This design was run with modified .lib files in place of the original ASAP7 PDK's. Gate delays, capacitances and power were changed (see the excerpt below), so these are not the results of the original ASAP7. The PDK's .lef, .gds and wire RC files are unchanged.

--- src/rtl/entrada_fisica_debounce_pkg.sv ---
// Shared constants and helpers for the physical-input conditioner.
//   CLK_HZ           : board system clock frequency
//   CNT_MAX_DEFAULT  : stable cycles needed to accept a level (10 ms at CLK_HZ)
//   clog2()          : ceiling log2, used to size the per-channel counters
package entrada_fisica_debounce_pkg;

  localparam int CLK_HZ          = 50_000_000;
  localparam int CNT_MAX_DEFAULT = CLK_HZ / 100;

  function automatic int clog2(input longint unsigned value);
    int              bits;
    longint unsigned v;
    bits = 0;
    v    = value - 1;
    while (v > 0) begin
      bits = bits + 1;
      v    = v >> 1;
    end
    return bits;
  endfunction

endpackage

--- src/rtl/entrada_fisica_debounce_if.sv ---
// Signal bundle between the board pins and the core.
//   raw_in  : raw pin levels, asynchronous to clk
//   level   : debounced, polarity-corrected level (1 = pressed/active)
//   rise    : one-cycle pulse when level goes 0->1
//   fall    : one-cycle pulse when level goes 1->0
//   changed : OR of every rise/fall bit in the same cycle
// master drives the pins and consumes the results; slave is the conditioner.
interface entrada_fisica_debounce_if #(
  parameter int N_IN = 4
);

  logic [N_IN-1:0] raw_in;
  logic [N_IN-1:0] level;
  logic [N_IN-1:0] rise;
  logic [N_IN-1:0] fall;
  logic            changed;

  modport master (output raw_in, input level, rise, fall, changed);
  modport slave  (input raw_in, output level, rise, fall, changed);

endinterface

--- src/rtl/entrada_fisica_debounce_canal.sv ---
// One debounced input channel: two-flop synchroniser, polarity correction,
// stability counter, accepted level and registered edge pulses.
//   clk, rst_n : system clock, asynchronous active-low reset
//   raw        : raw pin level, asynchronous to clk
//   level      : accepted level (1 = active)
//   rise, fall : one-cycle pulses coincident with the first cycle of a new level
module debounce_canal
  import entrada_fisica_debounce_pkg::*;
#(
  parameter int CNT_MAX = CNT_MAX_DEFAULT,
  parameter bit INV     = 1'b0
) (
  input  logic clk,
  input  logic rst_n,
  input  logic raw,
  output logic level,
  output logic rise,
  output logic fall
);

  localparam int               CNT_W    = clog2(CNT_MAX + 1);
  localparam logic [CNT_W-1:0] CNT_LAST = CNT_W'(CNT_MAX - 1);

  logic             sync1;
  logic             sync2;
  logic             norm;
  logic [CNT_W-1:0] cnt;

  // Synchroniser resets to the pin's idle level so release never looks like a press.
  always_ff @(posedge clk or negedge rst_n) begin
    if (!rst_n) begin
      sync1 <= INV;
      sync2 <= INV;
    end else begin
      sync1 <= raw;
      sync2 <= sync1;
    end
  end

  assign norm = sync2 ^ INV;

  // Any sample agreeing with the current level restarts the whole window.
  always_ff @(posedge clk or negedge rst_n) begin
    if (!rst_n) begin
      cnt   <= '0;
      level <= 1'b0;
      rise  <= 1'b0;
      fall  <= 1'b0;
    end else begin
      rise <= 1'b0;
      fall <= 1'b0;
      if (norm == level) begin
        cnt <= '0;
      end else if (cnt == CNT_LAST) begin
        cnt   <= '0;
        level <= norm;
        rise  <= norm;
        fall  <= ~norm;
      end else begin
        cnt <= cnt + 1'b1;
      end
    end
  end

endmodule

--- src/rtl/entrada_fisica_debounce.sv ---
// Input-side conditioner for switches and push-buttons: N_IN independent
// debounced channels plus a combined "something changed" pulse.
//   clk, rst_n : system clock, asynchronous active-low reset
//   bus        : slave side of entrada_fisica_debounce_if (raw_in in;
//                level, rise, fall, changed out)
// ACTIVE_LOW_MASK bit i set means pin i reads 0 when pressed.
module entrada_fisica_debounce
  import entrada_fisica_debounce_pkg::*;
#(
  parameter int              N_IN            = 4,
  parameter int              CNT_MAX         = CNT_MAX_DEFAULT,
  parameter logic [N_IN-1:0] ACTIVE_LOW_MASK = N_IN'(1)
) (
  input logic                        clk,
  input logic                        rst_n,
  entrada_fisica_debounce_if.slave   bus
);

  logic [N_IN-1:0] level_v;
  logic [N_IN-1:0] rise_v;
  logic [N_IN-1:0] fall_v;

  for (genvar i = 0; i < N_IN; i++) begin : g_canal
    debounce_canal #(
      .CNT_MAX (CNT_MAX),
      .INV     (ACTIVE_LOW_MASK[i])
    ) u_canal (
      .clk   (clk),
      .rst_n (rst_n),
      .raw   (bus.raw_in[i]),
      .level (level_v[i]),
      .rise  (rise_v[i]),
      .fall  (fall_v[i])
    );
  end

  assign bus.level   = level_v;
  assign bus.rise    = rise_v;
  assign bus.fall    = fall_v;
  assign bus.changed = |(rise_v | fall_v);

endmodule

--- src/flat_wrapper.sv ---
// flat-port wrapper written by rule: the top's interface ports become plain ports
module entrada_fisica_debounce_flat import entrada_fisica_debounce_pkg::*;
#(
  parameter int              N_IN            = 4,
  parameter int              CNT_MAX         = CNT_MAX_DEFAULT,
  parameter logic [N_IN-1:0] ACTIVE_LOW_MASK = N_IN'(1)
)
  (clk, rst_n, bus_raw_in, bus_level, bus_rise, bus_fall, bus_changed);
  entrada_fisica_debounce_if #(.N_IN(N_IN)) bus_i ();
  input logic clk;
  input logic rst_n;
  input wire logic [$bits(bus_i.raw_in)-1:0] bus_raw_in;
  output wire logic [$bits(bus_i.level)-1:0] bus_level;
  output wire logic [$bits(bus_i.rise)-1:0] bus_rise;
  output wire logic [$bits(bus_i.fall)-1:0] bus_fall;
  output wire logic [$bits(bus_i.changed)-1:0] bus_changed;
  assign bus_i.raw_in = bus_raw_in;
  assign bus_level = bus_i.level;
  assign bus_rise = bus_i.rise;
  assign bus_fall = bus_i.fall;
  assign bus_changed = bus_i.changed;
  entrada_fisica_debounce #(.N_IN(N_IN), .CNT_MAX(CNT_MAX), .ACTIVE_LOW_MASK(ACTIVE_LOW_MASK)) u_core (.clk(clk), .rst_n(rst_n), .bus(bus_i));
endmodule
--- config.mk ---
export PLATFORM = asap7
export DESIGN_NAME = entrada_fisica_debounce_flat
export DESIGN_NICKNAME = d
export VERILOG_FILES = /design/src/rtl/entrada_fisica_debounce_pkg.sv /design/src/rtl/entrada_fisica_debounce_if.sv /design/src/rtl/entrada_fisica_debounce_canal.sv /design/src/rtl/entrada_fisica_debounce.sv /design/src/flat_wrapper.sv
export SDC_FILE = /design/constraint.sdc
export NUM_CORES = 1
export LEC_CHECK = 0
export BUFFER_PORTS_ARGS = -buffer_cell BUFx2_ASAP7_75t_R
export CAP_MARGIN = 20
export CORE_ASPECT_RATIO = 0.6
export CORE_MARGIN = 1.5
export CORE_UTILIZATION = 57
export CORNER = TC
export CTS_BUF_LIST = BUFx8_ASAP7_75t_R
export DETAILED_ROUTE_END_ITERATION = 8
export HOLD_SLACK_MARGIN = 8.0
export PLACE_DENSITY_LB_ADDON = 0.3
export SKIP_LAST_GASP = 1
export SLEW_MARGIN = 10
export SYNTH_ARGS = -nofsm -noshare
export SYNTH_HDL_FRONTEND = slang
export SYNTH_SLANG_ARGS = --single-unit
export TC_NLDM_LIB_FILES = /design/modified/asap7sc7p5t_AO_RVT_TT_nldm_211120.lib /design/modified/asap7sc7p5t_INVBUF_RVT_TT_nldm_220122.lib /design/modified/asap7sc7p5t_OA_RVT_TT_nldm_211120.lib /design/modified/asap7sc7p5t_SIMPLE_RVT_TT_nldm_211120.lib /design/modified/asap7sc7p5t_SEQ_RVT_TT_nldm_220123.lib
--- constraint.sdc ---
# times in ps, capacitances in fF
create_clock -name clk -period 280 [get_ports clk]
set_input_delay 70 -clock clk [delete_from_list [all_inputs] [get_ports clk]]
set_output_delay 70 -clock clk [all_outputs]
set_load 2 [all_outputs]
--- asap7_excerpts/config.mk ---
# From asap7/config.mk (excerpt)
# A value set with ?= is a default, which the design's own settings replace.
export DONT_USE_CELLS          = *x1p*_ASAP7* *xp*_ASAP7*
export DONT_USE_CELLS          += SDF* ICG*
export IO_PLACER_H             ?= M4
export IO_PLACER_V             ?= M5
export MIN_ROUTING_LAYER       ?= M2
export MIN_CLK_ROUTING_LAYER   ?= M4
export MAX_ROUTING_LAYER       ?= M7
--- asap7_excerpts/tech.lef ---
# From asap7/lef/asap7_tech_1x_201209.lef (excerpt)
LAYER M2
  TYPE ROUTING ;
  DIRECTION HORIZONTAL ;
  WIDTH 0.018 ;
  PITCH 0.045 0.036 ;
END M2
LAYER M3
  TYPE ROUTING ;
  DIRECTION VERTICAL ;
  PITCH 0.036 ;
  WIDTH 0.018 ;
END M3
LAYER M4
  TYPE ROUTING ;
  DIRECTION HORIZONTAL ;
  PITCH 0.048 ;
  WIDTH 0.024 ;
END M4
LAYER M5
  TYPE ROUTING ;
  DIRECTION VERTICAL ;
  PITCH 0.048 ;
  WIDTH 0.024 ;
END M5
LAYER M6
  TYPE ROUTING ;
  DIRECTION HORIZONTAL ;
  PITCH 0.064 ;
  WIDTH 0.032 ;
END M6
LAYER M7
  TYPE ROUTING ;
  DIRECTION VERTICAL ;
  PITCH 0.064 ;
  WIDTH 0.032 ;
  TYPE ROUTING ;
  DIRECTION VERTICAL ;
END M7
# From asap7/lef/asap7sc7p5t_28_R_1x_220121a.lef (excerpt)
SITE asap7sc7p5t
  CLASS CORE ;
  SIZE 0.054 BY 0.270 ;
END asap7sc7p5t
--- asap7_excerpts/setRC.tcl ---
# From asap7/setRC.tcl (excerpt)
# kohm/um and fF/um, for estimates until the routed wires are extracted.
set_layer_rc -layer M2 -resistance 4.62311E-02 -capacitance 1.84542E-01
set_layer_rc -layer M3 -resistance 3.63251E-02 -capacitance 1.53955E-01
set_layer_rc -layer M4 -resistance 2.03083E-02 -capacitance 1.89434E-01
set_layer_rc -layer M5 -resistance 1.93005E-02 -capacitance 1.71593E-01
set_layer_rc -layer M6 -resistance 1.18619E-02 -capacitance 1.76146E-01
set_layer_rc -layer M7 -resistance 1.25311E-02 -capacitance 1.47030E-01
set_wire_rc -signal -resistance 3.23151E-02 -capacitance 1.73323E-01
set_wire_rc -clock -resistance 5.13971E-02 -capacitance 1.44549E-01
--- asap7_excerpts/modified/cells.lib ---
/* modified .lib: these are not the original PDK's values */
/* An excerpt, not the whole library; the values are the modified ones that the flow read. It holds,
   for a selection of cell families, the type with the most total area after synthesis (run 1). It
   also covers part of the worst setup path after layout (run 1). Delay tables are given for some
   arcs of that path, cut to the rows and columns near its slews and loads. Of an arc's conditions,
   only those that set its delay on the path are kept. Further tables are examples, with their first
   few index points only. All files have the units and conditions of the first. Everything else is
   left out. */
/* /design/modified/asap7sc7p5t_AO_RVT_TT_nldm_211120.lib (modified) */
library (asap7sc7p5t_AO_RVT_TT_nldm_211120) {
  delay_model : table_lookup;
  capacitive_load_unit (1,ff);
  leakage_power_unit : "1pW";
  time_unit : "1ps";
  voltage_unit : "1V";
  input_threshold_pct_fall : 50;
  input_threshold_pct_rise : 50;
  nom_voltage : 0.7;
  output_threshold_pct_fall : 50;
  output_threshold_pct_rise : 50;
  slew_lower_threshold_pct_fall : 10;
  slew_lower_threshold_pct_rise : 10;
  slew_upper_threshold_pct_fall : 90;
  slew_upper_threshold_pct_rise : 90;
  lu_table_template (delay_template_7x7_x1) {
    variable_1 : input_net_transition;
    variable_2 : total_output_net_capacitance;
  }
  cell (AOI21x1_ASAP7_75t_R) {
    area : 0.11664;
    leakage_power () {
      value : 166.316;
    }
    pin (Y) {
      direction : output;
      function : "(!A1 * !B) + (!A2 * !B)";
      max_capacitance : 23.04;
      timing () {
        related_pin : "A1";
        timing_sense : negative_unate;
        timing_type : combinational;
        cell_rise (delay_template_7x7_x1) {
          index_1 ("5, 10");
          index_2 ("0.36, 0.72, 1.44");
          values ( \
            "5.59231, 6.63815, 8.6477", \
            "6.44592, 7.48184, 9.50341" \
          );
        }
      }
    }
    pin (A1) {
      direction : input;
      capacitance : 1.30165;
    }
    pin (A2) {
      direction : input;
      capacitance : 1.12705;
    }
    pin (B) {
      direction : input;
      capacitance : 1.32721;
    }
  }
}
/* /design/modified/asap7sc7p5t_INVBUF_RVT_TT_nldm_220122.lib (modified) */
library (asap7sc7p5t_INVBUF_RVT_TT_nldm_211120) {
  lu_table_template (delay_template_7x7_x1) {
    variable_1 : input_net_transition;
    variable_2 : total_output_net_capacitance;
  }
  cell (BUFx2_ASAP7_75t_R) {
    area : 0.0729;
    leakage_power () {
      value : 124.148;
    }
    pin (Y) {
      direction : output;
      function : "A";
      max_capacitance : 92.16;
      timing () {
        related_pin : "A";
        timing_sense : positive_unate;
        timing_type : combinational;
        cell_rise (delay_template_7x7_x1) {
          index_1 ("5, 10, 20");
          index_2 ("1.44, 2.88");
          values ( \
            "12.3402, 14.7562", \
            "13.6355, 16.0008", \
            "15.9895, 18.3708" \
          );
        }
      }
    }
    pin (A) {
      direction : input;
      capacitance : 0.598392;
    }
  }
  cell (INVx1_ASAP7_75t_R) {
    area : 0.04374;
    leakage_power () {
      value : 32.7416;
    }
    pin (Y) {
      direction : output;
      function : "!A";
      max_capacitance : 46.08;
      timing () {
        related_pin : "A";
        timing_sense : negative_unate;
        timing_type : combinational;
        cell_rise (delay_template_7x7_x1) {
          index_1 ("5, 10");
          index_2 ("0.72, 1.44, 2.88");
          values ( \
            "5.87108, 8.36506, 13.2392", \
            "7.39446, 9.87351, 14.716" \
          );
        }
      }
    }
    pin (A) {
      direction : input;
      capacitance : 0.638526;
    }
  }
}
/* /design/modified/asap7sc7p5t_OA_RVT_TT_nldm_211120.lib (modified) */
library (asap7sc7p5t_OA_RVT_TT_nldm_211120) {
  lu_table_template (delay_template_7x7_x1) {
    variable_1 : input_net_transition;
    variable_2 : total_output_net_capacitance;
  }
  cell (OAI21x1_ASAP7_75t_R) {
    area : 0.11664;
    leakage_power () {
      value : 107.865;
    }
    pin (Y) {
      direction : output;
      function : "(!A1 * !A2) + (!B)";
      max_capacitance : 46.08;
      timing () {
        related_pin : "A1";
        timing_sense : negative_unate;
        timing_type : combinational;
        cell_rise (delay_template_7x7_x1) {
          index_1 ("5, 10, 20");
          index_2 ("0.72, 1.44, 2.88");
          values ( \
            "6.92217, 8.83154, 12.6209", \
            "7.93856, 9.86709, 13.6804", \
            "10.0468, 12.0754, 15.902" \
          );
        }
      }
    }
    pin (A1) {
      direction : input;
      capacitance : 1.29038;
    }
    pin (A2) {
      direction : input;
      capacitance : 1.1049;
    }
    pin (B) {
      direction : input;
      capacitance : 1.4508;
    }
  }
}
/* /design/modified/asap7sc7p5t_SIMPLE_RVT_TT_nldm_211120.lib (modified) */
library (asap7sc7p5t_SIMPLE_RVT_TT_nldm_211120) {
  lu_table_template (delay_template_7x7_x1) {
    variable_1 : input_net_transition;
    variable_2 : total_output_net_capacitance;
  }
  power_lut_template (power_template_7x7_x1) {
    variable_1 : input_transition_time;
    variable_2 : total_output_net_capacitance;
  }
  cell (AND2x4_ASAP7_75t_R) {
    area : 0.1458;
    pin (Y) {
      direction : output;
      function : "(A * B)";
      max_capacitance : 184.32;
      timing () {
        related_pin : "A";
        timing_sense : positive_unate;
        timing_type : combinational;
        cell_rise (delay_template_7x7_x1) {
          index_1 ("5, 10");
          index_2 ("2.88, 5.76");
          values ( \
            "22.3016, 26.5054", \
            "23.7187, 27.9309" \
          );
        }
      }
    }
    pin (A) {
      direction : input;
      capacitance : 1.2683;
    }
    pin (B) {
      direction : input;
      capacitance : 1.22316;
    }
  }
  cell (AND3x1_ASAP7_75t_R) {
    area : 0.08748;
    leakage_power () {
      value : 71.5396;
    }
    pin (Y) {
      direction : output;
      function : "(A * B * C)";
      max_capacitance : 46.08;
      internal_power () {
        related_pin : "C";
        rise_power (power_template_7x7_x1) {
          index_1 ("5, 10");
          index_2 ("0.72, 1.44, 2.88");
          values ( \
            "0.110572, 0.115396, 0.12058", \
            "0.106936, 0.111538, 0.116754" \
          );
        }
      }
    }
    pin (A) {
      direction : input;
      capacitance : 0.731296;
    }
    pin (B) {
      direction : input;
      capacitance : 0.685739;
    }
    pin (C) {
      direction : input;
      capacitance : 0.68484;
    }
  }
  cell (NAND2x1_ASAP7_75t_R) {
    area : 0.08748;
    leakage_power () {
      value : 87.5861;
    }
    pin (Y) {
      direction : output;
      function : "(!A) + (!B)";
      max_capacitance : 46.08;
      timing () {
        related_pin : "A";
        timing_sense : negative_unate;
        timing_type : combinational;
        cell_rise (delay_template_7x7_x1) {
          index_1 ("5, 10");
          index_2 ("0.72, 1.44, 2.88");
          values ( \
            "11.5186, 14.8088, 21.2263", \
            "13.4227, 16.8209, 23.217" \
          );
        }
      }
      internal_power () {
        related_pin : "B";
        rise_power (power_template_7x7_x1) {
          index_1 ("5, 10, 20");
          index_2 ("0.72, 1.44, 2.88");
          values ( \
            "0.120215, 0.124997, 0.12887", \
            "0.115486, 0.119232, 0.123566", \
            "0.110807, 0.113658, 0.117976" \
          );
        }
      }
    }
    pin (A) {
      direction : input;
      capacitance : 1.03969;
    }
    pin (B) {
      direction : input;
      capacitance : 1.03985;
    }
  }
  cell (NOR2x1_ASAP7_75t_R) {
    area : 0.08748;
    leakage_power () {
      value : 85.3453;
    }
    pin (Y) {
      direction : output;
      function : "(!A * !B)";
      max_capacitance : 46.08;
      timing () {
        related_pin : "A";
        timing_sense : negative_unate;
        timing_type : combinational;
        cell_rise (delay_template_7x7_x1) {
          index_1 ("5, 10");
          index_2 ("0.72, 1.44");
          values ( \
            "10.3507, 13.4797", \
            "12.0276, 15.1813" \
          );
        }
      }
    }
    pin (A) {
      direction : input;
      capacitance : 0.961306;
    }
    pin (B) {
      direction : input;
      capacitance : 0.976493;
    }
  }
  cell (OR3x1_ASAP7_75t_R) {
    area : 0.08748;
    leakage_power () {
      value : 136.325;
    }
    pin (Y) {
      direction : output;
      function : "(A) + (B) + (C)";
      max_capacitance : 46.08;
    }
    pin (A) {
      direction : input;
      capacitance : 0.845858;
    }
    pin (B) {
      direction : input;
      capacitance : 0.790879;
    }
    pin (C) {
      direction : input;
      capacitance : 0.791288;
    }
  }
  cell (OR4x2_ASAP7_75t_R) {
    area : 0.11664;
    pin (Y) {
      direction : output;
      function : "(A) + (B) + (C) + (D)";
      max_capacitance : 92.16;
      timing () {
        related_pin : "B";
        timing_sense : positive_unate;
        timing_type : combinational;
        cell_fall (delay_template_7x7_x1) {
          index_1 ("20, 40, 80");
          index_2 ("1.44, 2.88, 5.76");
          values ( \
            "44.4692, 48.9901, 56.1018", \
            "49.0088, 53.5077, 60.6489", \
            "57.1207, 61.7508, 68.9275" \
          );
        }
      }
    }
    pin (A) {
      direction : input;
      capacitance : 0.84978;
    }
    pin (B) {
      direction : input;
      capacitance : 0.788755;
    }
    pin (C) {
      direction : input;
      capacitance : 0.784103;
    }
    pin (D) {
      direction : input;
      capacitance : 0.809005;
    }
  }
  cell (OR5x1_ASAP7_75t_R) {
    area : 0.11664;
    pin (Y) {
      direction : output;
      function : "(A) + (B) + (C) + (D) + (E)";
      max_capacitance : 46.08;
      timing () {
        related_pin : "A";
        timing_sense : positive_unate;
        timing_type : combinational;
        cell_fall (delay_template_7x7_x1) {
          index_1 ("20, 40");
          index_2 ("1.44, 2.88, 5.76, 11.52");
          values ( \
            "42.441, 49.4104, 60.8055, 80.5368", \
            "47.4602, 54.4066, 65.9653, 85.7043" \
          );
        }
      }
    }
    pin (A) {
      direction : input;
      capacitance : 0.738825;
    }
    pin (B) {
      direction : input;
      capacitance : 0.671624;
    }
    pin (C) {
      direction : input;
      capacitance : 0.669249;
    }
    pin (D) {
      direction : input;
      capacitance : 0.670149;
    }
    pin (E) {
      direction : input;
      capacitance : 0.7235;
    }
  }
  cell (OR5x2_ASAP7_75t_R) {
    area : 0.13122;
    pin (Y) {
      direction : output;
      function : "(A) + (B) + (C) + (D) + (E)";
      max_capacitance : 92.16;
      timing () {
        related_pin : "E";
        timing_sense : positive_unate;
        timing_type : combinational;
        cell_fall (delay_template_7x7_x1) {
          index_1 ("20, 40");
          index_2 ("2.88, 5.76");
          values ( \
            "61.388, 69.1735", \
            "64.4435, 72.2429" \
          );
        }
      }
    }
    pin (A) {
      direction : input;
      capacitance : 0.73946;
    }
    pin (B) {
      direction : input;
      capacitance : 0.671354;
    }
    pin (C) {
      direction : input;
      capacitance : 0.668717;
    }
    pin (D) {
      direction : input;
      capacitance : 0.670887;
    }
    pin (E) {
      direction : input;
      capacitance : 0.723856;
    }
  }
  cell (TIEHIx1_ASAP7_75t_R) {
    area : 0.04374;
    leakage_power () {
      value : 0.613783;
    }
    pin (H) {
      direction : output;
      function : "1";
    }
  }
  cell (XOR2x2_ASAP7_75t_R) {
    area : 0.16038;
    leakage_power () {
      value : 277.582;
    }
    pin (Y) {
      direction : output;
      function : "(A * !B) + (!A * B)";
      max_capacitance : 92.16;
      timing () {
        related_pin : "A";
        timing_sense : negative_unate;
        timing_type : combinational;
        when : "B";
        cell_rise (delay_template_7x7_x1) {
          index_1 ("20, 40");
          index_2 ("1.44, 2.88, 5.76");
          values ( \
            "27.42, 30.2056, 35.0232", \
            "31.2543, 34.0677, 38.8888" \
          );
        }
      }
    }
    pin (A) {
      direction : input;
      capacitance : 1.16025;
    }
    pin (B) {
      direction : input;
      capacitance : 1.22476;
    }
  }
}
/* /design/modified/asap7sc7p5t_SEQ_RVT_TT_nldm_220123.lib (modified) */
library (asap7sc7p5t_SEQ_RVT_TT_nldm_220123) {
  lu_table_template (delay_template_7x7) {
    variable_1 : input_net_transition;
    variable_2 : total_output_net_capacitance;
  }
  power_lut_template (passive_power_template_7x1) {
    variable_1 : input_transition_time;
  }
  cell (DFFASRHQNx1_ASAP7_75t_R) {
    area : 0.37908;
    leakage_power () {
      value : 210.645;
    }
    pin (QN) {
      direction : output;
      function : "IQN";
      max_capacitance : 46.08;
      timing () {
        related_pin : "CLK";
        timing_sense : non_unate;
        timing_type : rising_edge;
        cell_fall (delay_template_7x7) {
          index_1 ("10, 20, 40");
          index_2 ("0.72, 1.44, 2.88, 5.76");
          values ( \
            "48.0847, 53.2735, 61.3614, 73.3133", \
            "51.0728, 56.263, 64.3525, 76.3066", \
            "56.1084, 61.3049, 69.3968, 81.3544" \
          );
        }
      }
    }
    pin (CLK) {
      direction : input;
      capacitance : 0.573995;
      internal_power () {
        when : "(!D * !RESETN * !SETN * !QN)";
        rise_power (passive_power_template_7x1) {
          index_1 ("5, 10, 20");
          values ( \
            "0.19492, 0.192799, 0.189236" \
          );
        }
      }
    }
    pin (D) {
      direction : input;
      capacitance : 0.696482;
    }
    pin (RESETN) {
      direction : input;
      capacitance : 0.91734;
    }
    pin (SETN) {
      direction : input;
      capacitance : 1.33852;
    }
    ff (IQN,IQNN) {
      clear : "!SETN";
      clocked_on : "CLK";
      next_state : "!D";
      preset : "!RESETN";
    }
  }
}
The following results are with the modified .lib, not the original.
---- After elaboration in Yosys (flattened, before gate mapping) ----
Index checks and enable logic that the tools add are counted.
Widths: inputs -> output; s select.
operators by class
  add/subtract/negate cells ............... 4
  multiply operators ...................... 0
  divide/modulo/power cells ............... 0
  order comparisons ....................... 0
  equality and inequality tests ........... 8
  shifts and indexed selects .............. 0
  muxes and demuxes ....................... 24
  bitwise gates (word level) .............. 9
  reduce and logical (&&, ||, !) cells .... 5
operators with widths
  kind                   number
  $mux 19                8
  $add 19x1->19 const B  4
  $eq 19x19->1 const B   4
  $mux 1                 16
  $not 1->1              8
  $reduce_and 2->1       4
  $eq 1x1->1             4
  $or 4x4->4             1
  $reduce_or 4->1        1
word-level totals
  bits in registers ....................... 96
  bits in latches ......................... 0
  memory bits (writable) .................. 0
  bits in read-only memories .............. 0
  input port bits ......................... 6
  output and inout bits ................... 13
  logic and storage cells ................. 74
  memories kept ........................... 0

---- Depth between registers and ports, before layout ----
Gate-level depths: netlist (run 1).
  depth in word-level cells ............... 4
  gate-level depth with buffers ........... 6
  depth with buffers taken out ............ 5

---- Cells and area by module ----
From an unflattened synthesis (run 1), not the netlist that was laid out.
unflattened totals
  cells, all modules ...................... 468
  area, all modules ....................... 69.984 µm²
modules (own cells, without submodules)
  module                                           instances  cells each  area an instance (µm²)  seq. area each (µm²)
  debounce_canal at u_core.g_canal[1].u_canal ...  3          112         16.913                  9.098
  debounce_canal at u_core.g_canal[0].u_canal      1          130         19.027                  9.098
  entrada_fisica_debounce                          1          2           0.219                   0.000

---- Worst setup path before layout (run 1) ----
Ideal clock, no wire load.
  path type ............................... reg2reg
  start ................................... register u_core.g_canal[1].u_canal.cnt[0]
  end ..................................... register u_core.g_canal[1].u_canal.cnt[15]
  library setup time ...................... 16.7 ps
  data arrival time ....................... 307.9 ps
  data required time ...................... 263.3 ps
  slack ................................... -44.6 ps
  cell stages (with the launch flop) ...... 6
  path buffers ............................ 0
  clock period less this slack ............ 324.6 ps
  cell sequence ........................... DFFASRHQNx1 OR5x2 OR4x2 OR5x1 XOR2x2 AND2x4
between the ends
  cells in the longest elaborated chain, start to end .. 3
  elaborated cells between the ends (all ways) .. 4
  classes of those cells .................. add/sub: 1; eq/ne: 1; mux: 2
ends and longest elaborated chain
  element                                        line                                                                      source
  start, declared                                entrada_fisica_debounce_canal.sv:27                                       logic [CNT_W-1:0] cnt;
  start signal, assigned                         entrada_fisica_debounce_canal.sv:60                                       cnt <= cnt + 1'b1;
  $add 19x1->19 or $eq 19x19->1 (tied branches)  entrada_fisica_debounce_canal.sv:60, entrada_fisica_debounce_canal.sv:54
  $mux 19 (*)                                    entrada_fisica_debounce_canal.sv:54                                       end else if (cnt == CNT_LAST) begin
  $mux 19 (*)                                    entrada_fisica_debounce_canal.sv:52                                       if (norm == level) begin
Every way passes the cells marked *; elsewhere a longest branch is shown, timed or not.
A chain may end at the register's enable or synchronous reset.

---- Worst setup path after layout (run 1) ----
  start ................................... register u_core.g_canal[1].u_canal.cnt[2]
  end ..................................... register u_core.g_canal[1].u_canal.cnt[15]
The elaborated chain is that of the path after synthesis.

---- Cells and area after synthesis (run 1), for the excerpt's cell types ----
cells by type
  cell                           number  area (µm²)
  DFFASRHQNx1                    96      36.392
  AND3x1                         56      4.899
  NAND2x1                        43      3.762
  OR3x1                          28      2.449
  XOR2x2                         15      2.406
  INVx1                          48      2.100
  OAI21x1                        17      1.983
  BUFx2                          23      1.677
  OR5x1                          12      1.400
  AND2x4                         3       0.437
  NOR2x1                         4       0.350
  AOI21x1                        2       0.233
  OR5x2                          1       0.131
  OR4x2                          1       0.117
  TIEHIx1                        1       0.044
  types not in the excerpt (12)  86      8.733
  all cells                      436     67.112

---- Worst setup path after layout (run 1), arc by arc ----
With extracted wires. A load is pins plus wire; the timer also models wire resistance, so a delay can differ from the table's value at that load.
launch
  path type ............................... reg2reg
  launch clock arrival .................... 40.3 ps
arcs
  cell         pins       edges         input wire delay (ps)  input slew (ps)  fanout  load (fF)  arc delay (ps)  arrival at the output (ps)
  DFFASRHQNx1  CLK to QN  rise to fall  0.0                    16.3             2       1.53       55.7            96.0
  OR5x2        E to Y     fall to fall  0.1                    25.2             4       3.53       63.8            159.9
  OR4x2        B to Y     fall to fall  0.4                    27.3             5       4.25       53.8            214.1
  OR5x1        A to Y     fall to fall  0.4                    27.4             3       3.24       52.5            267.0
  XOR2x2       A to Y     fall to rise  0.4                    33.6             1       1.33       29.8            297.1
  AND2x4       A to Y     rise to rise  0.1                    9.1              1       0.80       20.4            317.6
at the end point
  data arrival time ....................... 317.7 ps
  data required time ...................... 304.6 ps
  slack ................................... -13.1 ps

The following results are with the modified .lib, not the original.
==> results.json, run 1 <==
{
  "first_pass_iters": 3,
  "dpl.hpwl_microns": 870.7,
  "cap_violations": 0,
  "antenna_cells": 0,
  "crit_path_start_kind": "register",
  "place_area_sq_um": 79.10,
  "port_buffers": 18,
  "n_fill_cell": 559,
  "tightestPinTransition_ps": 101.5,
  "ant_nets": 0,
  "yosys.area.top_type": "DFFASRHQNx1",
  "cts-hold-fix-buffers": 0,
  "clock_path_buffers": 2,
  "crit_chain": "OR5x2 > OR4x2 > OR5x1 > XOR2x2 > AND2x4",
  "yosys_warnings": 1,
  "vias": 4630,
  "synth.distinct_cells": 27,
  "fp.dieW_microns": 17.01,
  "avgSynthCellArea_sq_um": 0.1539,
  "slew_viol_final": 0,
  "rsz0062_at_grt": "yes",
  "wl_mm": 1.180,
  "period_minus_slack_ps": 293.1,
  "setup_ws_ps": -13.14,
  "clk_pin_slew_ps": 17,
  "status": "finished, violations left",
  "total_power_uw": 491.3,
  "power_density_nw_per_um2": 5916,
  "layout_common_cells": "96 x DFFASRHQNx1, 96 x TIEHIx1, 76 x BUFx3",
  "ir_worst_vdd_v": 0.003089,
  "holdWs_ps": 26.79,
  "finalInstanceArea_sq_um": 83.05,
  "htreeDepth": 3,
  "utilization": 0.7331,
  "grt_pass1_vias": 4158,
  "place_inst": 654,
  "cp_data_arrival_time_ps": 318,
  "setup_viol": 10,
  "r2r_cells": 5,
  "cpMaxStageDelayCell": "OR5x2",
  "multi_input_area_sq_um": 27.37,
  "period_share": 1.047,
  "grt_pass1_wl_mm": 1.924,
  "hold_violations": 0,
  "initial_core_util": 0.5924,
  "wl_per_cell_microns": 1.725,
  "drc": 0,
  "regArea_sq_um": 36.39,
  "slowest_delay_ps": 64,
  "die_area_sq_um": 194.0,
  "cts_sinks": 96,
  "hp-start": "bus_raw_in[0]",
  "syn_area_sq_um": 67.11,
  "ioPinCount": 19,
  "ys_top_cells_by_area": "DFFASRHQNx1 54%, AND3x1 7.3%, NAND2x1 5.6%",
  "skew_ps": 3.738,
  "end_kind": "register",
  "max_freq_ghz": 3.411,
  "slew_headroom": 0.6829,
  "cts_buffers": 9,
  "tritoncts": "done",
  "critical_path_required_ps": 305,
  "netlist_instances": 436,
  "num_rows": 30,
  "finalNonFillerCells": 684,
  "areaGrowthSynthToFinish_pct": 23.74,
  "synth_top_area_frac": 0.5423,
  "r2r-start": "u_core.g_canal[1].u_canal.cnt[2]$_DFF_PN0_",
  "die_height_microns": 11.41,
  "gp_congestion": 0.5901,
  "path_max_fanout": 5,
  "cts_root_buf": "BUFx8",
  "ys_ff_latch": 96,
  "violations": "setup timing",
  "core-area_sq_um": 113.3,
  "worstSkewPairLatency_ps": 41,
  "hold_class": "input port to register",
  "vias_per_cell": 6.769,
  "hold_depth": 1,
  "startpoint": "u_core.g_canal[1].u_canal.cnt[2]$_DFF_PN0_",
  "p_leak_uw": 0.06065,
  "grt-ovfl-total": 0,
  "nNetsFinal": 625,
  "track_usage": 0.07503,
  "yosysSeqAreaShare": 0.5423,
  "critPathKind": "register to register",
  "grt_max_degree": 25,
  "drtIter0Drc": 112,
  "drive_gt1_frac": 0.3109
}
## flip-flops by register name, summed over array words and instances (netlist names)
signal,count
u_core.g_canal.u_canal.fall,4
u_core.g_canal.u_canal.norm,3
u_core.g_canal.u_canal.sync2,1
u_core.g_canal.u_canal.level,4
u_core.g_canal.u_canal.rise,4
u_core.g_canal.u_canal.cnt,76
u_core.g_canal.u_canal.sync1,4
## cell families after synthesis
family,after synthesis,synth area share
DFF,96,0.5423
AOI/OAI and AO/OA,25,0.04215
buffers and inverters,71,0.05627
xor gates and xnor gates,22,0.05257
other,1,0.0006517
and+or+nand+nor,221,0.3061
## layer usage
metal | vias to the layer above | GRT usage | wire length [microns]
M7 | - | 0 | 0
M6 | 0 | 0 | 0
M5 | 0 | 0.01142 | 12
M4 | 15 | 0.02434 | 140
M3 | 321 | 0.1427 | 582
M2 | 2565 | 0.1901 | 445
M1 | 1729 | - | -
## synthesized netlist by cell type
cell type and number:
NOR2x1 4, AND4x1 9, AND5x1 1, OR4x2 1, OR5x2 1, AND2x4 3
AND2x2 16, OA211x2 2, AO21x1 2, NOR3x1 1, OR3x2 1, OR5x1 12
AND3x1 56, AOI21x1 2, AND3x2 5, OR2x2 20, TIEHIx1 1, OR4x1 20
XOR2x2 15, OAI21x1 17, INVx1 48, OA21x2 2, NAND2x1 43, OR3x1 28
BUFx2 23, DFFASRHQNx1 96, XNOR2x2 7
## what timing repair did
item / in CTS / in global routing
pin swaps: 17 / 16
setup buffers: 7 / 7
gates resized for setup: 1 / 6
setup endpoints to repair: 11 / 25
## worst max-delay path, delay by kind of cell (launching register included)
family                    cells  cell delay (ps)
and+or+nand+nor               4              191
DFF                           1               56
xor gates and xnor gates      1               30
## layout make-up
cell class,instances,share of cell area
Sequential cell,96,0.4382
Multi-Input combinational cell,268,0.3295
Timing Repair Buffer,100,0.1073
Tie cell,96,0.05056
Inverter,48,0.02528
Tap cell,60,0.02107
Clock buffer,9,0.01896
Clock inverter,7,0.009129
## stage by stage
step           setup slack, ps  TNS, ps
2_1_floorplan           -36.84   -422.7
3_3_place_gp            -10.63   -54.86
3_5_place_dp            -15.00   -116.3
4_1_cts                 -11.55   -81.16
5_1_grt                 -15.68   -125.5
6_report                -13.14   -88.30
## path summary, 6_finish.rpt
check | slack, ps | to
setup / recovery | -13 | u_core.g_canal[1].u_canal.cnt[15]$_DFF_PN0_
hold / removal | 27 | u_core.g_canal[0].u_canal.sync1$_DFF_PN1_
setup reg to reg | -13 | u_core.g_canal[1].u_canal.cnt[15]$_DFF_PN0_
hold reg to reg | 39 | u_core.g_canal[1].u_canal.norm$_DFF_PN0_
max in group asynchronous | 172 | u_core.g_canal[1].u_canal.cnt[13]$_DFF_PN0_
min in group asynchronous | 37 | u_core.g_canal[3].u_canal.cnt[14]$_DFF_PN0_
## power breakdown
part / internal [uW] / switching (uW)
registers: 175 / 4.36
clock network: 93.1 / 165
logic: 14.7 / 38.4
Power figures use the tool's default switching activity.
==> run 2, diff against run 1 <==
--- a/config.mk
+++ b/config.mk
@@ -22,2 +22,3 @@
 export SYNTH_SLANG_ARGS = --single-unit
 export TC_NLDM_LIB_FILES = /design/modified/asap7sc7p5t_AO_RVT_TT_nldm_211120.lib /design/modified/asap7sc7p5t_INVBUF_RVT_TT_nldm_220122.lib /design/modified/asap7sc7p5t_OA_RVT_TT_nldm_211120.lib /design/modified/asap7sc7p5t_SIMPLE_RVT_TT_nldm_211120.lib /design/modified/asap7sc7p5t_SEQ_RVT_TT_nldm_220123.lib
+export TNS_END_PERCENT = 1
==> constraint.sdc (replaced) <==
# times in ps, capacitances in fF
create_clock -name clk -period 280 [get_ports clk]
set_input_delay 0 -clock clk [delete_from_list [all_inputs] [get_ports clk]]
set_output_delay 0 -clock clk [all_outputs]
set_load 2 [all_outputs]
The following results are with the modified .lib, not the original.
==> run 2 against run 1 <==
  * The flow still finishes with violations (setup timing)
  * First-iteration DRC count grew 12%
  * Sequential power is essentially flat
  * Final cell count grew 1.6%
  * Largest cell class unchanged
  * Combinational power grew 5.3%
  * Sequential cell count is the same
==> results.json, run 2 (synthesized netlist as in run 1, its figures left out) <==
{
  "status": "finished, violations left",
  "violations": "setup timing",
  "cts_sinks": 96,
  "ant_nets": 0,
  "r2r-start": "u_core.g_canal[1].u_canal.cnt[4]$_DFF_PN0_",
  "utilization": 0.7286,
  "wl_mm": 1.131,
  "grt_pass1_vias": 4296,
  "grt_use_m2": 0.1856,
  "slew_viol_final": 0,
  "tritoncts": "done",
  "tightestPinTransition_ps": 96.14,
  "skew_ps": 3.953,
  "clock_path_buffers": 2,
  "r2r_cells": 5,
  "cts_root_buf": "BUFx8",
  "grt_max_degree": 48,
  "place_area_sq_um": 78.54,
  "power_density_nw_per_um2": 5894,
  "port_buffers": 18,
  "largest_reg_flops": 76,
  "areaGrowthSynthToFinish_pct": 22.98,
  "period_minus_slack_ps": 290.9,
  "dpl.hpwl_microns": 823.9,
  "crit_path_start_kind": "register",
  "die_area_sq_um": 194.0,
  "end_kind": "register",
  "max_freq_ghz": 3.438,
  "p_leak_uw": 0.05773,
  "grt_pass1_wl_mm": 1.947,
  "clk_pin_slew_ps": 18,
  "cap_violations": 0,
  "layout_common_cells": "96 x DFFASRHQNx1, 96 x TIEHIx1, 65 x BUFx3",
  "r2r-end": "u_core.g_canal[1].u_canal.cnt[15]$_DFF_PN0_",
  "setup_ws_ps": -10.87,
  "vias_per_cell": 6.606,
  "grt-ovfl-total": 0,
  "critPathKind": "register to register",
  "setup_tns_ps": -71.48,
  "path_max_fanout": 5,
  "worstSkewPairLatency_ps": 41,
  "place_inst": 652,
  "slew_headroom": 0.6996,
  "gp_congestion": 0.5809,
  "cts_buffers": 9,
  "gr-usage-m4": 0.02353,
  "track_usage": 0.07489,
  "rsz0062_at_grt": "yes",
  "fp.dieW_microns": 17.01,
  "initial_core_util": 0.5924,
  "core-area_sq_um": 113.3,
  "wl_per_cell_microns": 1.627,
  "first_pass_iters": 4,
  "critical_path_required_ps": 304,
  "finalNonFillerCells": 695,
  "nNetsFinal": 636,
  "finalInstanceArea_sq_um": 82.54,
  "vias": 4591,
  "num_rows": 30,
  "ir_worst_vdd_v": 0.002624,
  "setup_viol": 15,
  "ioPinCount": 19,
  "hold_class": "input port to async pin",
  "die_height_microns": 11.41,
  "period_share": 1.039,
  "drtIter0Drc": 125,
  "top_register": "u_core.g_canal.u_canal.cnt",
  "drc": 0,
  "r2r_slack_ps": -11,
  "antenna_cells": 0,
  "drive_gt1_frac": 0.3118,
  "m3_usage": 0.1446,
  "htreeDepth": 3,
  "top_usage_layer": "M2",
  "dp_slack_ps": -14.35,
  "cp_data_arrival_time_ps": 315,
  "hold_violations": 0
}
[run 2: cell count changes in the layout (fill, tap and decap cells not counted), sizes merged]
cell / previous run / this run
CKINVDC: 1 / 0
BUF: 109 / 120
INV: 54 / 55
[run 2: layout make-up]
type / instances / area (sq um)
clock buffer: 9 / 1.575
clock inverter: 7 / 0.4374
fill: 526 / 30.75
inverter: 48 / 2.100
multi-input combinational: 268 / 26.90
sequential: 96 / 36.39
tap: 60 / 1.750
tie: 96 / 4.199
timing repair buffer: 111 / 9.185
[run 2: worst max-delay path, cell delays in order, from the launching register on]
cell and delay, ps:
DFFASRHQNx1 56, OR5x2 61, OR4x2 54, OR5x1 53
XOR2x2 30, AND2x4 20
[run 2: what timing repair did]
item | 4_1_cts | 5_1_grt
endpoints found under the setup margin | 13 | 29
pin swaps | 4 | 5
hold buffers | 26 | 0
cloned | 0 | 0
endpoints found under the hold margin | 29 | 0
setup buffers | 1 | 0
resized for setup | 0 | 0
[run 2: per-layer routing]
layer	routed length (microns)	vias up	share of wire
M1	-	1751	-
M2	446	2527	0.39
M5	17	0	0.015
M4	121	24	0.11
M3	546	289	0.48
M7	0	-	0
M6	0	0	0
[run 2: how the worst max path moves through the flow]
stage          slack (ps)  cells after the start                                       start                                           to
2_1_floorplan         -37                      5  u_core.g_canal[1].u_canal.cnt[1]$_DFF_PN0_  u_core.g_canal[1].u_canal.cnt[15]$_DFF_PN0_
3_3_place_gp          -10                      5  u_core.g_canal[1].u_canal.cnt[4]$_DFF_PN0_  u_core.g_canal[1].u_canal.cnt[15]$_DFF_PN0_
3_5_place_dp          -14                      5  u_core.g_canal[1].u_canal.cnt[4]$_DFF_PN0_  u_core.g_canal[1].u_canal.cnt[18]$_DFF_PN0_
4_1_cts               -11                      5  u_core.g_canal[1].u_canal.cnt[2]$_DFF_PN0_  u_core.g_canal[1].u_canal.cnt[15]$_DFF_PN0_
5_1_grt               -18                      5  u_core.g_canal[1].u_canal.cnt[4]$_DFF_PN0_  u_core.g_canal[1].u_canal.cnt[15]$_DFF_PN0_
6_report              -11                      5  u_core.g_canal[1].u_canal.cnt[4]$_DFF_PN0_  u_core.g_canal[1].u_canal.cnt[15]$_DFF_PN0_
[run 2: through the flow]
| step | hold slack [ps] | total power, uW |
|---|---|---|
| 6_report | 8.963 | 486.5 |
| 3_3_place_gp | 2.341 | 233.4 |
| 3_5_place_dp | 2.347 | 234.0 |
| 5_1_grt | 12.01 | 503.0 |
| 4_1_cts | 15.53 | 486.7 |
| 2_1_floorplan | -23.73 | 215.8 |
[run 2: where the power goes]
part           total [uW]  leakage, uW  internal (uW)  switching [uW]
Sequential            180       0.0102            176            4.30
Combinational        56.0       0.0453           17.0            39.0
Clock                 251      0.00222           90.7             160
==> run 3, diff against run 2 <==
BUFFER_PORTS_ARGS = unset   (was -buffer_cell BUFx2_ASAP7_75t_R)
CORE_UTILIZATION = 59   (was 57)
DONT_BUFFER_PORTS = 1   (was unset)
The following results are with the modified .lib, not the original.
==> run 3 against run 2 <==
  * The run still ends with setup timing unresolved
  * Cell area down 1.3%
  * Global-route usage is 0.29 points higher
  * Via count is 1.4% lower
  * Clock-buffer cell count stayed put
  * Worst hold slack worse by 1.5 ps
  * Die area decreased by 2.7%
  * Critical endpoint unchanged
==> results.json, run 3 (synthesized netlist as in run 1, its figures left out) <==
{
  "slowest_delay_ps": 61,
  "core-area_sq_um": 111.1,
  "regArea_sq_um": 36.39,
  "hold_class": "input port to async pin",
  "place_inst": 631,
  "cpMaxStageDelayCell": "OR5x2",
  "tritoncts": "done",
  "gp_congestion": 0.5708,
  "first_pass_iters": 4,
  "drive_gt1_frac": 0.2934,
  "nNetsFinal": 618,
  "drtIter0Drc": 149,
  "clock_path_buffers": 2,
  "setup_ws_ps": -12.59,
  "end_kind": "register",
  "ir_worst_vdd_v": 0.003088,
  "crit_path_start_kind": "register",
  "grt_max_degree": 97,
  "fp.dieW_microns": 16.77,
  "tightestPinTransition_ps": 214.7,
  "max_freq_ghz": 3.418,
  "layout_common_cells": "96 x DFFASRHQNx1, 96 x TIEHIx1, 63 x BUFx3",
  "slew_viol_final": 0,
  "place_area_sq_um": 76.91,
  "power_density_nw_per_um2": 6076,
  "crit_chain": "OR5x2 > OR4x2 > OR5x1 > XOR2x2 > AND2x4",
  "critPathBufInv": 0,
  "setup_viol": 19,
  "vias": 4525,
  "cts_sinks": 96,
  "rsz0062_at_grt": "yes",
  "die_height_microns": 11.26,
  "slew_headroom": 0.3291,
  "num_rows": 30,
  "utilization": 0.7331,
  "path_max_fanout": 6,
  "ant_nets": 0,
  "antenna_cells": 0,
  "skew_ps": 3.145,
  "setup_tns_ps": -88.35,
  "clk_pin_slew_ps": 15,
  "period_share": 1.045,
  "grt_pass1_wl_mm": 1.930,
  "largest_reg_flops": 76,
  "cts_root_buf": "BUFx8",
  "die_area_sq_um": 188.8,
  "wl_mm": 1.157,
  "grt-ovfl-total": 0,
  "htreeDepth": 3,
  "cts_buffers": 9,
  "n_fill_cell": 538,
  "grt_pass1_vias": 4112,
  "dpl.hpwl_microns": 813.6,
  "p_leak_uw": 0.05610,
  "cp_data_arrival_time_ps": 318,
  "r2r-start": "u_core.g_canal[1].u_canal.cnt[2]$_DFF_PN0_",
  "track_usage": 0.07779,
  "ioPinCount": 19,
  "violations": "setup timing",
  "worstSkewPairLatency_ps": 40,
  "critical_path_required_ps": 306,
  "multi_input_area_sq_um": 26.90,
  "top_register": "u_core.g_canal.u_canal.cnt",
  "startpoint": "u_core.g_canal[1].u_canal.cnt[2]$_DFF_PN0_",
  "hold_violations": 0,
  "vias_per_cell": 6.684,
  "areaGrowthSynthToFinish_pct": 21.36,
  "status": "finished, violations left",
  "port_buffers": 0,
  "finalNonFillerCells": 677,
  "initial_core_util": 0.6041,
  "drc": 0,
  "cap_violations": 0,
  "period_minus_slack_ps": 292.6,
  "wl_per_cell_microns": 1.709,
  "critPathKind": "register to register",
  "finalInstanceArea_sq_um": 81.44,
  "cp_top_family": "simple AND/OR/NAND/NOR gates"
}
[run 3: path summary, 6_finish.rpt]
path	slack [ps]	cells past startpoint	to
max	-13	5	u_core.g_canal[1].u_canal.cnt[15]$_DFF_PN0_
min	7	5	u_core.g_canal[0].u_canal.cnt[2]$_DFF_PN0_
max reg2reg	-13	5	u_core.g_canal[1].u_canal.cnt[15]$_DFF_PN0_
min reg2reg	40	1	u_core.g_canal[0].u_canal.sync2$_DFF_PN1_
max in group asynchronous	176	5	u_core.g_canal[0].u_canal.sync2$_DFF_PN1_
min in group clk	18	6	u_core.g_canal[3].u_canal.sync1$_DFF_PN0_
[run 3: timing repair]
action / 4_1_cts / 5_1_grt
endpoints found under the hold margin: 100 / 14
hold buffers: 28 / 1
endpoints found under the setup margin: 20 / 25
pin swaps: 4 / 0
setup buffers: 1 / 0
[run 3: cell type report]
class                           instances  area share
Sequential cell                        96      0.4468
Inverter                               48     0.02578
Timing Repair Buffer                   93     0.09792
Multi-Input combinational cell        268      0.3303
Clock buffer                            9     0.01933
Tie cell                               96     0.05156
Tap cell                               60     0.02148
Clock inverter                          7    0.006803
[run 3: report_power, final]
part	internal [uW]	switching [uW]
logic	16.6	39.0
registers	176	4.58
clock network	93.2	166
[run 3: through the flow]
stage	hold WS (ps)	setup WS (ps)	total power, uW
2_1_floorplan	-23.73	-36.95	215.8
3_3_place_gp	-15.64	-13.46	222.3
3_5_place_dp	-15.33	-15.43	223.1
4_1_cts	8.561	-9.455	495.5
5_1_grt	9.698	-17.27	512.2
6_report	7.477	-12.59	494.9
[run 3: worst reg2reg max path, stage by stage (launching register included)]
cell         delay (ps)
DFFASRHQNx1          56
OR5x2                61
OR4x2                56
OR5x1                55
XOR2x2               30
AND2x4               21
[run 3: routing by layer]
metal  GRT usage  routed length (microns)  share of wire  vias to the layer above
M1             -                        -              -                     1715
M2        0.1855                      441           0.38                     2490
M3        0.1531                      573           0.50                      289
M4       0.02600                      123           0.11                       31
M5       0.01601                       19          0.016                        0
M6             0                        0              0                        0
M7             0                        0              0                        -
